$ cat config.mk
export PLATFORM = ihp-sg13g2
export DESIGN_NAME = irq_controller
export DESIGN_NICKNAME = d
export VERILOG_FILES = /design/src/rtl/irq_controller.sv
export SDC_FILE = /design/constraint.sdc
export NUM_CORES = 1
export LEC_CHECK = 0
export BUFFER_PORTS_ARGS = -buffer_cell sg13g2_buf_4
export CAP_MARGIN = 20
export CORE_UTILIZATION = 40
export CTS_BUF_LIST = sg13g2_buf_4
export DETAILED_ROUTE_END_ITERATION = 16
export PLACE_DENSITY = 0.71
export SETUP_SLACK_MARGIN = 0.05
export SLEW_MARGIN = 20
export SYNTH_ARGS = -nofsm -noshare
export SYNTH_HDL_FRONTEND = slang
export SYNTH_SLANG_ARGS = --single-unit
export TNS_END_PERCENT = 5
$ cat constraint.sdc
create_clock -name clock -period 0.8 [get_ports clock]
set_input_delay 0.04 -clock clock [delete_from_list [all_inputs] [get_ports clock]]
set_output_delay 0.04 -clock clock [all_outputs]
set_load 0.05 [all_outputs]
$ cat src/rtl/irq_controller.sv
// Prioritised interrupt controller: edge capture, CPU mask, fixed priority, REQ/SERVICE handshake.
// Edge->irq 2 cycles, ack->irq low 1 cycle; IRQ_CONTROLLER_LEVEL_EN selects level-sensitive sources.
module irq_controller #(
   parameter int N_SRC = 4,
   parameter int VEC_W = 4
) (
   input  logic             clock,
   input  logic             reset,
   input  logic [N_SRC-1:0] src_irq,
   input  logic [1:0]       reg_sel,
   input  logic             reg_we,
   input  logic [15:0]      reg_wdata,
   output logic [15:0]      reg_rdata,
   output logic             irq,
   input  logic             irq_ack,
   output logic [VEC_W-1:0] vector,
   output logic             in_service
);

   localparam logic [1:0] SEL_PEND = 2'd0;
   localparam logic [1:0] SEL_MASK = 2'd1;
   localparam logic [1:0] SEL_VEC  = 2'd2;
   localparam logic [1:0] SEL_EOI  = 2'd3;

   typedef enum logic [1:0] {
      ST_IDLE    = 2'd0,
      ST_REQ     = 2'd1,
      ST_SERVICE = 2'd2
   } state_t;

   state_t           state, state_nxt;
   logic [N_SRC-1:0] pending, pending_nxt;
   logic [N_SRC-1:0] mask;
   logic [N_SRC-1:0] eligible;
   logic [VEC_W-1:0] sel, vector_nxt;
   logic             ack_take;
   logic             eoi_wr;
   logic             mask_wr;
   logic [16:0]      unused_bits;

   assign unused_bits = {ack_take, reg_wdata};

   assign eligible = pending & mask;
   assign eoi_wr   = reg_we && (reg_sel == SEL_EOI);
   assign mask_wr  = reg_we && (reg_sel == SEL_MASK);

   always_comb begin
      sel = '0;
      for (int i = N_SRC - 1; i >= 0; i--) begin
         if (eligible[i]) sel = VEC_W'(i);
      end
   end

   always_comb begin
      state_nxt  = state;
      vector_nxt = vector;
      ack_take   = 1'b0;
      case (state)
         ST_IDLE: begin
            if (|eligible) begin
               state_nxt  = ST_REQ;
               vector_nxt = sel;
            end
         end
         ST_REQ: begin
            // Losing every eligible source withdraws the request before any ack is honoured.
            if (!(|eligible)) begin
               state_nxt = ST_IDLE;
            end else if (irq_ack) begin
               ack_take  = 1'b1;
               state_nxt = ST_SERVICE;
            end else begin
               vector_nxt = sel;
            end
         end
         ST_SERVICE: begin
            if (eoi_wr) state_nxt = ST_IDLE;
         end
         default: state_nxt = ST_IDLE;
      endcase
   end

`ifdef IRQ_CONTROLLER_LEVEL_EN
   always_comb begin
      pending_nxt = src_irq;
   end
`else
   logic [N_SRC-1:0] prev;
   logic [N_SRC-1:0] w1c_clr;
   logic [N_SRC-1:0] ack_clr;

   always_comb begin
      w1c_clr = '0;
      if (reg_we && (reg_sel == SEL_PEND)) w1c_clr = reg_wdata[N_SRC-1:0];
      for (int i = 0; i < N_SRC; i++) begin
         ack_clr[i] = ack_take && (vector == VEC_W'(i));
      end
      // A fresh edge overrides a same-cycle clear of that bit.
      pending_nxt = (pending & ~(w1c_clr | ack_clr)) | (src_irq & ~prev);
   end

   always_ff @(posedge clock) begin
      if (reset) prev <= '0;
      else       prev <= src_irq;
   end
`endif

   always_ff @(posedge clock) begin
      if (reset) begin
         state   <= ST_IDLE;
         vector  <= '0;
         mask    <= '0;
         pending <= '0;
      end else begin
         state   <= state_nxt;
         vector  <= vector_nxt;
         pending <= pending_nxt;
         if (mask_wr) mask <= reg_wdata[N_SRC-1:0];
      end
   end

   assign irq        = (state == ST_REQ);
   assign in_service = (state == ST_SERVICE);

   always_comb begin
      reg_rdata = '0;
      case (reg_sel)
         SEL_PEND: reg_rdata[N_SRC-1:0] = pending;
         SEL_MASK: reg_rdata[N_SRC-1:0] = mask;
         SEL_VEC: begin
            reg_rdata[15]        = in_service;
            reg_rdata[VEC_W-1:0] = vector;
         end
         default: reg_rdata = '0;
      endcase
   end

endmodule

==> impl_metrics.py, run 1 <==
metrics = {
    "synthesis": {
        "yosys-top-cells-count": "dfrbpq_1 (16), nand2_1 (15), buf_1 (14), nor2b_1 (12), a21oi_1 (11)",
        "synth_area_um2": 1690,
        "yosysTopAreaCellShare_pct": 46.5,
        "synth_area_leader_cell": "dfrbpq_1",
        "yosysWarnings": 1,
        "syn_area_per_cell_um2": 14.8,
        "ys_ff_latch": 16,
        "yosysMostFrequentCell": "dfrbpq_1",
        "synth_cell_types": 22,
        "yosys_most_used_dff": "dfrbpq_1",
        "synth.area.top_cells": "dfrbpq_1 (47%), nand2_1 (6.5%), nor2b_1 (6.5%)",
        "netlist_instances": 114,
        "synth-seq-area-share_pct": 46.5,
    },
    "routing": {
        "route.detailed.drc": 0,
        "wl_metal3_mm": 1.57,
        "wire_per_inst_um": 20.2,
        "first_pass_iters": 4,
        "metal2_length_mm": 1.75,
        "metal4_length_um": 231,
        "first_iter_violations": 83,
        "antenna_left": 0,
        "totalWireLength_mm": 3.55,
        "vias_per_cell": 5.02,
        "routed-via-count": 883,
    },
    "worst_hold_path": {
        "holdPathStages": 2,
        "hold_path_class": "in -> reg",
        "hold_end": "prev[0]",
        "hold_start": "src_irq[0]",
    },
    "placement": {
        "gp_congestion": 0.489,
        "io_buffers": 22,
        "dp_hpwl_mm": 2.86,
        "dp.cells": 163,
    },
    "cts": {
        "htreeDepth": 2,
        "cts_max_path_buffers": 2,
        "insertion_delay_ps": 190,
        "clock-sinks": 16,
        "ctsRootBufferMaster": "buf_4",
        "clk_pin_slew_ps": 40,
        "cts_tree": "done",
        "cts_buffers": 5,
    },
    "power": {
        "p_seq_share_pct": 61.0,
        "switchingPower_w": 0.000383,
        "power_frac_clock_pct": 23.5,
        "ir_drop_uv": 7640,
        "p_sw_share_pct": 20.6,
        "combPwrFrac_pct": 15.5,
        "powerDensity_nw_per_um2": 778,
        "p_leak_nw": 111,
        "totalPowerFinal_w": 0.00186,
        "p_int_w": 0.00148,
    },
    "critical_path": {
        "worstRegToRegCells": 5,
        "rr_endpoint": "pending[1]",
        "crit_path_end_kind": "primary output",
        "crit_chain": "buf_2, nor2b_2, a21oi_2, o21ai_1, buf_4",
        "required_ps": 760,
        "crit_arrival_ps": 870,
        "start_kind": "flip-flop",
        "worstReg2RegStart": "pending[1]",
        "worstSetupPathType": "reg -> out",
        "critical-path-slowest-cell": "dfrbpq_1",
        "ff2ff_setup_slack_ps": -80,
        "cpPeakStageDelay_ps": 190,
        "critPathMaxFanout": 3,
    },
    "grt": {
        "antenna_found_initial": 0,
        "grt_pass1_vias": 907,
        "grtUsageTotal_pct": 5.32,
        "grt_pass1_wl_mm": 5.59,
        "grt_overflow": 0,
        "grt_max_degree": 9,
    },
    "flow_run": {
        "maxCapViolCount": 0,
    },
    "die": {
        "rows": 16,
        "core_um2": 3890,
        "io_pins": 48,
        "dieArea_um2": 9980,
        "start_util_pct": 43.3,
        "die_w_um": 99.9,
        "die_h_um": 99.9,
        "taps": 0,
    },
    "timing": {
        "slew-limit-headroom_pct": 89.0,
        "worstMarginPinSlew_ps": 275,
        "layout_worst_path_cycle_share_pct": 114,
        "clock.fmax_mhz": 1100,
        "drv_fanout": 0,
        "setup-violations-final": 8,
        "setup_ws_ps": -109,
        "hold_viol": 0,
        "holdWs_ps": 16.5,
        "period_minus_slack_ps": 909,
        "slew_violations": 0,
        "finClkSkew_ps": 2.63,
        "grt_setup_unrepaired": "yes",
    },
    "run_status": {
        "status": "complete, but fails checks",
        "violations": "negative setup slack",
    },
    "final_layout": {
        "drive_gt1_share_pct": 28.4,
        "synthToLayoutAreaGrowth_pct": 42.1,
        "fill_cells": 206,
        "fin_cells": 176,
        "antennaDiodeCount": 0,
        "nets": 201,
    },
}
-- state kept, by name, summed over array words and instances, names as in the netlist --
signal and count:
pending 4, vector 2, mask 4, state 2, prev 4
-- final cells by class --
type | instances | area, um2 | share of cell area [%]
clock inverter | 3 | 16.3 | 0.682
multi-input combinational | 77 | 766 | 32.0
sequential | 16 | 793 | 33.1
tie | 29 | 210 | 8.79
timing repair buffer | 43 | 521 | 21.7
inverter | 3 | 16.3 | 0.682
clock buffer | 5 | 72.6 | 3.03
-- how the worst max path moves through the flow --
| stage | start | endpoint | slack, ps |
|---|---|---|---|
| after floorplan | vector[0] | reg_rdata[0] | -3 |
| after CTS | pending[1] | reg_rdata[1] | -100 |
| after detailed placement | mask[3] | pending[0] | -90 |
| final | pending[0] | reg_rdata[0] | -110 |
| after global routing | pending[0] | reg_rdata[0] | -180 |
| after global placement | mask[3] | pending[0] | -50 |
-- repair_timing --
action                     in CTS  in global routing
setup endpoints to repair      14                 15
gates resized for setup         7                 12
pin swaps                       9                  4
setup buffers                   2                  3
gates cloned                    0                  0
hold buffers                    0                  0
-- per-layer routing --
metal / vias up / share of wire, % / GRT usage [%]
Metal1: 477 / - / -
Metal2: 370 / 49 / 13.3
Metal3: 36 / 44 / 8.52
Metal4: 0 / 6.5 / 0.0501
Metal5: - / 0 / 0
-- stage by stage --
step	worst slack [ps]	util [%]	setup TNS (ps)	cell area, um2
final	-109	61.6	-478	2400
after global routing	-185	61.6	-1060	2400
after CTS	-96.4	59.8	-529	2330
after detailed placement	-86.7	56.3	-322	2190
after global placement	-49.1	56.3	-160	2190
after floorplan	-3.03	-	-3.03	1900
-- cell usage in the layout (no fill, tap or decap) --
cell / n
buf_4: 23
tiehi: 16
nand2_1: 15
buf_1: 14
tielo: 13
dfrbpq_1: 11
nand2b_1: 10
nor2b_1: 9
a21oi_2: 7
buf_2: 7
inv_1: 6
nand3_1: 6
a21oi_1: 5
a221oi_1: 5
dfrbpq_2: 5
nor2b_2: 4
o21ai_1: 4
buf_8: 4
and2_1: 3
nor2_1: 3
a22oi_1: 2
a21o_1: 1
nand3b_1: 1
nor3_1: 1
mux2_1: 1
-- power groups by stage --
| stage | logic (W) | clock network (W) | registers [W] |
|---|---|---|---|
| 2_1_floorplan | 0.000179 | 0 | 0.00115 |
| 3_5_place_dp | 0.000255 | 0 | 0.00115 |
| 6_report | 0.000288 | 0.000438 | 0.00114 |
| 5_1_grt | 0.000311 | 0.000485 | 0.00114 |
| 3_3_place_gp | 0.000251 | 0 | 0.00115 |
| 4_1_cts | 0.000268 | 0.000448 | 0.00113 |
-- worst max-delay path, delay by kind of cell (launching register included) --
family	cells	cell delay, ps
buffers and inverters	2	240
DFF	1	190
AOI/OAI and AO/OA	2	140
and+or+nand+nor	1	110
-- cell families (layout without fill, tap and decap cells) --
family,Yosys count,in the layout,share of synthesized area [%]
and+or+nand+nor,52,52,26.5
AOI/OAI and AO/OA,24,24,15.3
buffers and inverters,19,54,9.80
muxes,1,1,1.08
DFF,16,16,46.5
other,2,29,0.861
(Power assumes the default switching activity.)
==> run 2, diff against run 1 <==
==> constraint.sdc (replaced) <==
create_clock -name clock -period 0.8 [get_ports clock]
set_input_delay 0.16 -clock clock [delete_from_list [all_inputs] [get_ports clock]]
set_output_delay 0.16 -clock clock [all_outputs]
set_load 0.05 [all_outputs]
==> run 2 against run 1 <==
  * The flow still finishes with violations (negative setup slack)
  * Global-route usage rose by 0.49 points
  * Sequential cell count did not move
  * Worst setup slack got worse by 29 ps
  * Die area did not move
  * Combinational power barely moved
  * Clock power rose by 1%
  * Sequential share of layout area fell by 0.37 points
  * First-iteration DRC count rose by 27%
  * Cell count rose by 1.7%
  * Largest power group unchanged
==> impl_metrics.py, run 2 (synthesis results as in run 1) <==
metrics = {
    "run_status": {
        "status": "complete, but fails checks",
        "violations": "negative setup slack",
    },
    "die": {
        "io_pins": 48,
        "die_h_um": 99.9,
        "dieArea_um2": 9980,
        "die_w_um": 99.9,
        "core_um2": 3890,
        "taps": 0,
        "start_util_pct": 43.3,
        "rows": 16,
    },
    "cts": {
        "cts_max_path_buffers": 2,
        "insertion_delay_ps": 190,
        "clock-sinks": 16,
        "cts_buffers": 5,
        "postCtsHoldBufs": 0,
        "htreeDepth": 2,
        "ctsRootBufferMaster": "buf_4",
        "cts_tree": "done",
        "clk_pin_slew_ps": 40,
    },
    "critical_path": {
        "crit_arrival_ps": 780,
        "critical-path-slowest-cell": "dfrbpq_2",
        "worstRegToRegCells": 5,
        "worstSetupPathType": "reg -> out",
        "crit_family": "flip-flops",
        "ff2ff_setup_slack_ps": -120,
        "crit_chain": "nor2b_2, a21oi_2, o21ai_1, buf_4",
        "crit_cells": 4,
        "crit_path_end_kind": "primary output",
        "start_kind": "flip-flop",
        "required_ps": 640,
        "cp_num_buf_inv": 1,
        "cpPeakStageDelay_ps": 190,
        "critPathMaxFanout": 2,
    },
    "grt": {
        "grt_overflow": 0,
        "antenna_found_initial": 0,
        "grt_pass1_vias": 952,
        "grt_max_degree": 9,
        "grt_pass1_wl_mm": 6.00,
        "grtUsageTotal_pct": 5.81,
    },
    "placement": {
        "dp_hpwl_mm": 3.00,
        "dp_slack_ps": -79.5,
        "gp_congestion": 0.490,
        "io_buffers": 22,
        "dpl_cell_area_um2": 2240,
    },
    "routing": {
        "route.detailed.drc": 0,
        "first_pass_iters": 4,
        "totalWireLength_mm": 3.76,
        "first_iter_violations": 105,
        "antenna_left": 0,
        "routed-via-count": 915,
        "wire_per_inst_um": 21.0,
        "vias_per_cell": 5.11,
    },
    "worst_hold_path": {
        "hold_path_class": "in -> reg",
        "holdPathStages": 2,
    },
    "timing": {
        "grt_setup_unrepaired": "yes",
        "clock.fmax_mhz": 1070,
        "slew-limit-headroom_pct": 94.0,
        "worstMarginPinSlew_ps": 151,
        "setup-violations-final": 13,
        "holdWs_ps": 138,
        "finClkSkew_ps": 3.42,
        "layout_worst_path_cycle_share_pct": 117,
        "hold_viol": 0,
        "drv_fanout": 0,
        "slew_violations": 0,
        "period_minus_slack_ps": 937,
        "setup_ws_ps": -137,
    },
    "final_layout": {
        "nets": 204,
        "synthToLayoutAreaGrowth_pct": 44.0,
        "antennaDiodeCount": 0,
        "layout_commonest_cell": "buf_4",
        "top_regs": "mask: 4 flops, pending: 4 flops, prev: 4 flops",
        "drive_gt1_share_pct": 30.7,
        "fin_area_um2": 2430,
        "final_cell_mix": "buf_4 (23), tiehi (16), nand2_1 (14), buf_1 (14), tielo (13)",
    },
    "power": {
        "p_leak_nw": 106,
        "totalPowerFinal_w": 0.00187,
        "powerDensity_nw_per_um2": 770,
        "ir_drop_uv": 7450,
    },
    "flow_run": {
        "maxCapViolCount": 0,
    },
}
[run 2: worst paths after layout]
path	from	to
worst max-delay path	pending[1]	reg_rdata[1]
worst min-delay path	src_irq[3]	prev[3]
worst max register to register	pending[1]	pending[3]
worst min register to register	prev[3]	pending[3]
[run 2: power by group]
part           total (W)  switching (W)  internal [W]
clock           0.000443       0.000203      0.000240
combinational   0.000287       0.000174      0.000113
sequential       0.00114      0.0000125       0.00113
total            0.00187       0.000389       0.00148
[run 2: stage by stage]
| step | instances | util [%] | TNS, ps |
|---|---|---|---|
| floorplan | 141 | - | -337 |
| global placement | 169 | 57.5 | -167 |
| detailed placement | 169 | 57.5 | -316 |
| CTS | 179 | 61.2 | -1210 |
| global route | 179 | 62.4 | -1980 |
| finish | 179 | 62.4 | -1140 |
[run 2: timing repair]
item                       CTS  global route
gates resized for setup     11            11
pin swaps                    7             2
setup endpoints to repair   14            16
setup buffers                2             0
hold endpoints to repair     0             0
[run 2: worst reg2reg max path, stage delays in order, from the launching register on]
cell and delay, ps:
dfrbpq_2 190, buf_1 70, a22oi_1 140, a21oi_2 130
a221oi_1 170, nand2b_1 100
[run 2: routing by layer]
layer   track usage (%)  vias up  part of all wire, %  wire, um
Metal1                -      483                    -         -
Metal2             15.6      404                   53      1990
Metal3             8.52       26                   43      1620
Metal4                0        2                  3.4       127
Metal5                0        -                 0.32        12
[run 2: final cells by class]
class	instances	area (um2)
fillers	215	1460
flip-flops and latches	16	795
multi-input cells	77	769
repair buffers	46	548
tie cells	29	210
clock buffers	5	72.6
clock inverters	3	16.3
inverters	3	16.3
==> run 3, diff against run 2 <==
--- a/config.mk
+++ b/config.mk
@@ -11,6 +11,7 @@
 export CTS_BUF_LIST = sg13g2_buf_4
 export DETAILED_ROUTE_END_ITERATION = 16
 export PLACE_DENSITY = 0.71
+export REMOVE_ABC_BUFFERS = 1
 export SETUP_SLACK_MARGIN = 0.05
 export SLEW_MARGIN = 20
 export SYNTH_ARGS = -nofsm -noshare
==> run 3 against run 2 <==
  * The flow still finishes with violations (negative setup slack)
  * Sequential share of layout area up 0.73 points
  * Hold slack about the same
  * Worst setup slack better by 9.1 ps
  * Non-clock buffer count down 4
  * Clock skew down 0.78 ps
  * Clock power down 7.0%
  * Sequential cell count unchanged
  * Via count down 2.4%
  * Utilization down 1.4 points
  * Cell count down 3.9%
  * Critical path depth unchanged
  * Critical endpoint is now reg_rdata[0]
  * Largest power group unchanged
  * Highest routed layer is now Metal4
==> impl_metrics.py, run 3 (synthesis results as in run 1) <==
metrics = {
    "run_status": {
        "status": "complete, but fails checks",
        "violations": "negative setup slack",
    },
    "cts": {
        "cts_buffers": 5,
        "ctsRootBufferMaster": "buf_4",
        "cts_max_path_buffers": 2,
        "cts_tree": "done",
        "htreeDepth": 2,
        "insertion_delay_ps": 180,
        "clock-sinks": 16,
        "postCtsHoldBufs": 0,
        "clk_pin_slew_ps": 40,
    },
    "placement": {
        "gp_congestion": 0.471,
        "dpl_cell_area_um2": 2200,
        "dp_hpwl_mm": 2.98,
        "dp_slack_ps": -80.0,
        "io_buffers": 22,
        "dp.cells": 166,
    },
    "final_layout": {
        "final_cell_mix": "buf_4 (23), tiehi (16), nand2_1 (15), tielo (13), buf_1 (12)",
        "layout_commonest_cell": "buf_4",
        "drive_gt1_share_pct": 28.5,
        "antennaDiodeCount": 0,
        "top_regs": "mask: 4 flops, pending: 4 flops, prev: 4 flops",
        "synthToLayoutAreaGrowth_pct": 40.9,
        "nets": 200,
        "fin_cells": 172,
        "fin_area_um2": 2380,
    },
    "routing": {
        "metal2_length_mm": 2.03,
        "antenna_left": 0,
        "wl_metal3_mm": 1.59,
        "wire_per_inst_um": 21.6,
        "first_iter_violations": 109,
        "vias_per_cell": 5.19,
        "metal4_length_um": 104,
        "routed-via-count": 893,
        "route.detailed.drc": 0,
        "totalWireLength_mm": 3.72,
        "first_pass_iters": 4,
    },
    "critical_path": {
        "required_ps": 640,
        "cpPeakStageDelay_ps": 190,
        "cp_num_buf_inv": 1,
        "crit_path_end_kind": "primary output",
        "critical-path-slowest-cell": "dfrbpq_2",
        "crit_family": "flip-flops",
        "critPathMaxFanout": 2,
        "crit_chain": "nor2b_1, a21oi_1, o21ai_1, buf_4",
        "crit_cells": 4,
        "crit_arrival_ps": 770,
        "start_kind": "flip-flop",
        "worstRegToRegCells": 5,
        "worstSetupPathType": "reg -> out",
    },
    "timing": {
        "clock.fmax_mhz": 1080,
        "hold_viol": 0,
        "drv_fanout": 0,
        "period_minus_slack_ps": 928,
        "grt_setup_unrepaired": "yes",
        "slew-limit-headroom_pct": 93.1,
        "holdWs_ps": 138,
        "layout_worst_path_cycle_share_pct": 116,
        "finClkSkew_ps": 2.63,
        "setup-violations-final": 12,
        "setup_ws_ps": -128,
        "worstMarginPinSlew_ps": 172,
        "slew_violations": 0,
    },
    "power": {
        "ir_drop_uv": 13000,
        "powerDensity_nw_per_um2": 771,
        "totalPowerFinal_w": 0.00183,
        "p_leak_nw": 108,
    },
    "die": {
        "start_util_pct": 43.3,
        "taps": 0,
        "core_um2": 3890,
        "die_h_um": 99.9,
        "rows": 16,
        "dieArea_um2": 9980,
        "die_w_um": 99.9,
        "io_pins": 48,
    },
    "grt": {
        "grt_overflow": 0,
        "antenna_found_initial": 0,
        "metal2_usage_pct": 14.3,
        "grt_pass1_wl_mm": 5.81,
        "top_usage_layer": "Metal2",
        "use_metal4_pct": 0,
        "grtUsageTotal_pct": 5.57,
        "grt_max_degree": 9,
        "grt_pass1_vias": 908,
        "grtUsagemetal3_pct": 8.67,
    },
    "worst_hold_path": {
        "hold_path_class": "in -> reg",
        "holdPathStages": 2,
    },
    "flow_run": {
        "maxCapViolCount": 0,
    },
}
run 3: cell count changes in the layout (fill, tap and decap cells not counted):
cell,delta
a21oi_1,+2
a21oi_2,-2
buf_1,-2
buf_2,-3
buf_8,+1
inv_1,-3
nand2_1,+1
nand2_2,-1
nor2b_1,+1
nor2b_2,-1
run 3: area by class of cell:
type	count	area, um2
fill	221	1520
clock buffer	5	72.6
inverter	3	16.3
tie	29	210
sequential	16	795
multi-input combinational	77	751
timing repair buffer	42	530
run 3: where the power goes:
group / internal, W / switching, W
logic: 0.000109 / 0.000170
clock network: 0.000229 / 0.000183
registers: 0.00113 / 0.0000127
total: 0.00147 / 0.000365
run 3: repair_timing:
action                                  CTS  global route
gates resized for setup                  11            10
pin swaps                                 9             1
cloned                                    0             0
endpoints found under the setup margin   16            16
setup buffers                             1             0
run 3: layer usage:
layer	vias to the layer above	part of all wire [%]
Metal5	-	0
Metal4	0	2.8
Metal3	33	43
Metal2	386	55
Metal1	474	-
run 3: through the flow:
| stage | utilization [%] | TNS (ps) |
|---|---|---|
| after floorplan | - | -1030 |
| after global placement | 56.6 | -149 |
| after detailed placement | 56.6 | -340 |
| after CTS | 59.9 | -1000 |
| after global routing | 61.1 | -1720 |
| final | 61.1 | -952 |
run 3: path summary, 6_finish.rpt:
check,start,slack (ps),end
worst max-delay path,pending[0],-130,reg_rdata[0]
worst min-delay path,src_irq[1],140,prev[1]
worst max register to register,pending[0],-110,pending[0]
worst min register to register,prev[1],310,pending[1]
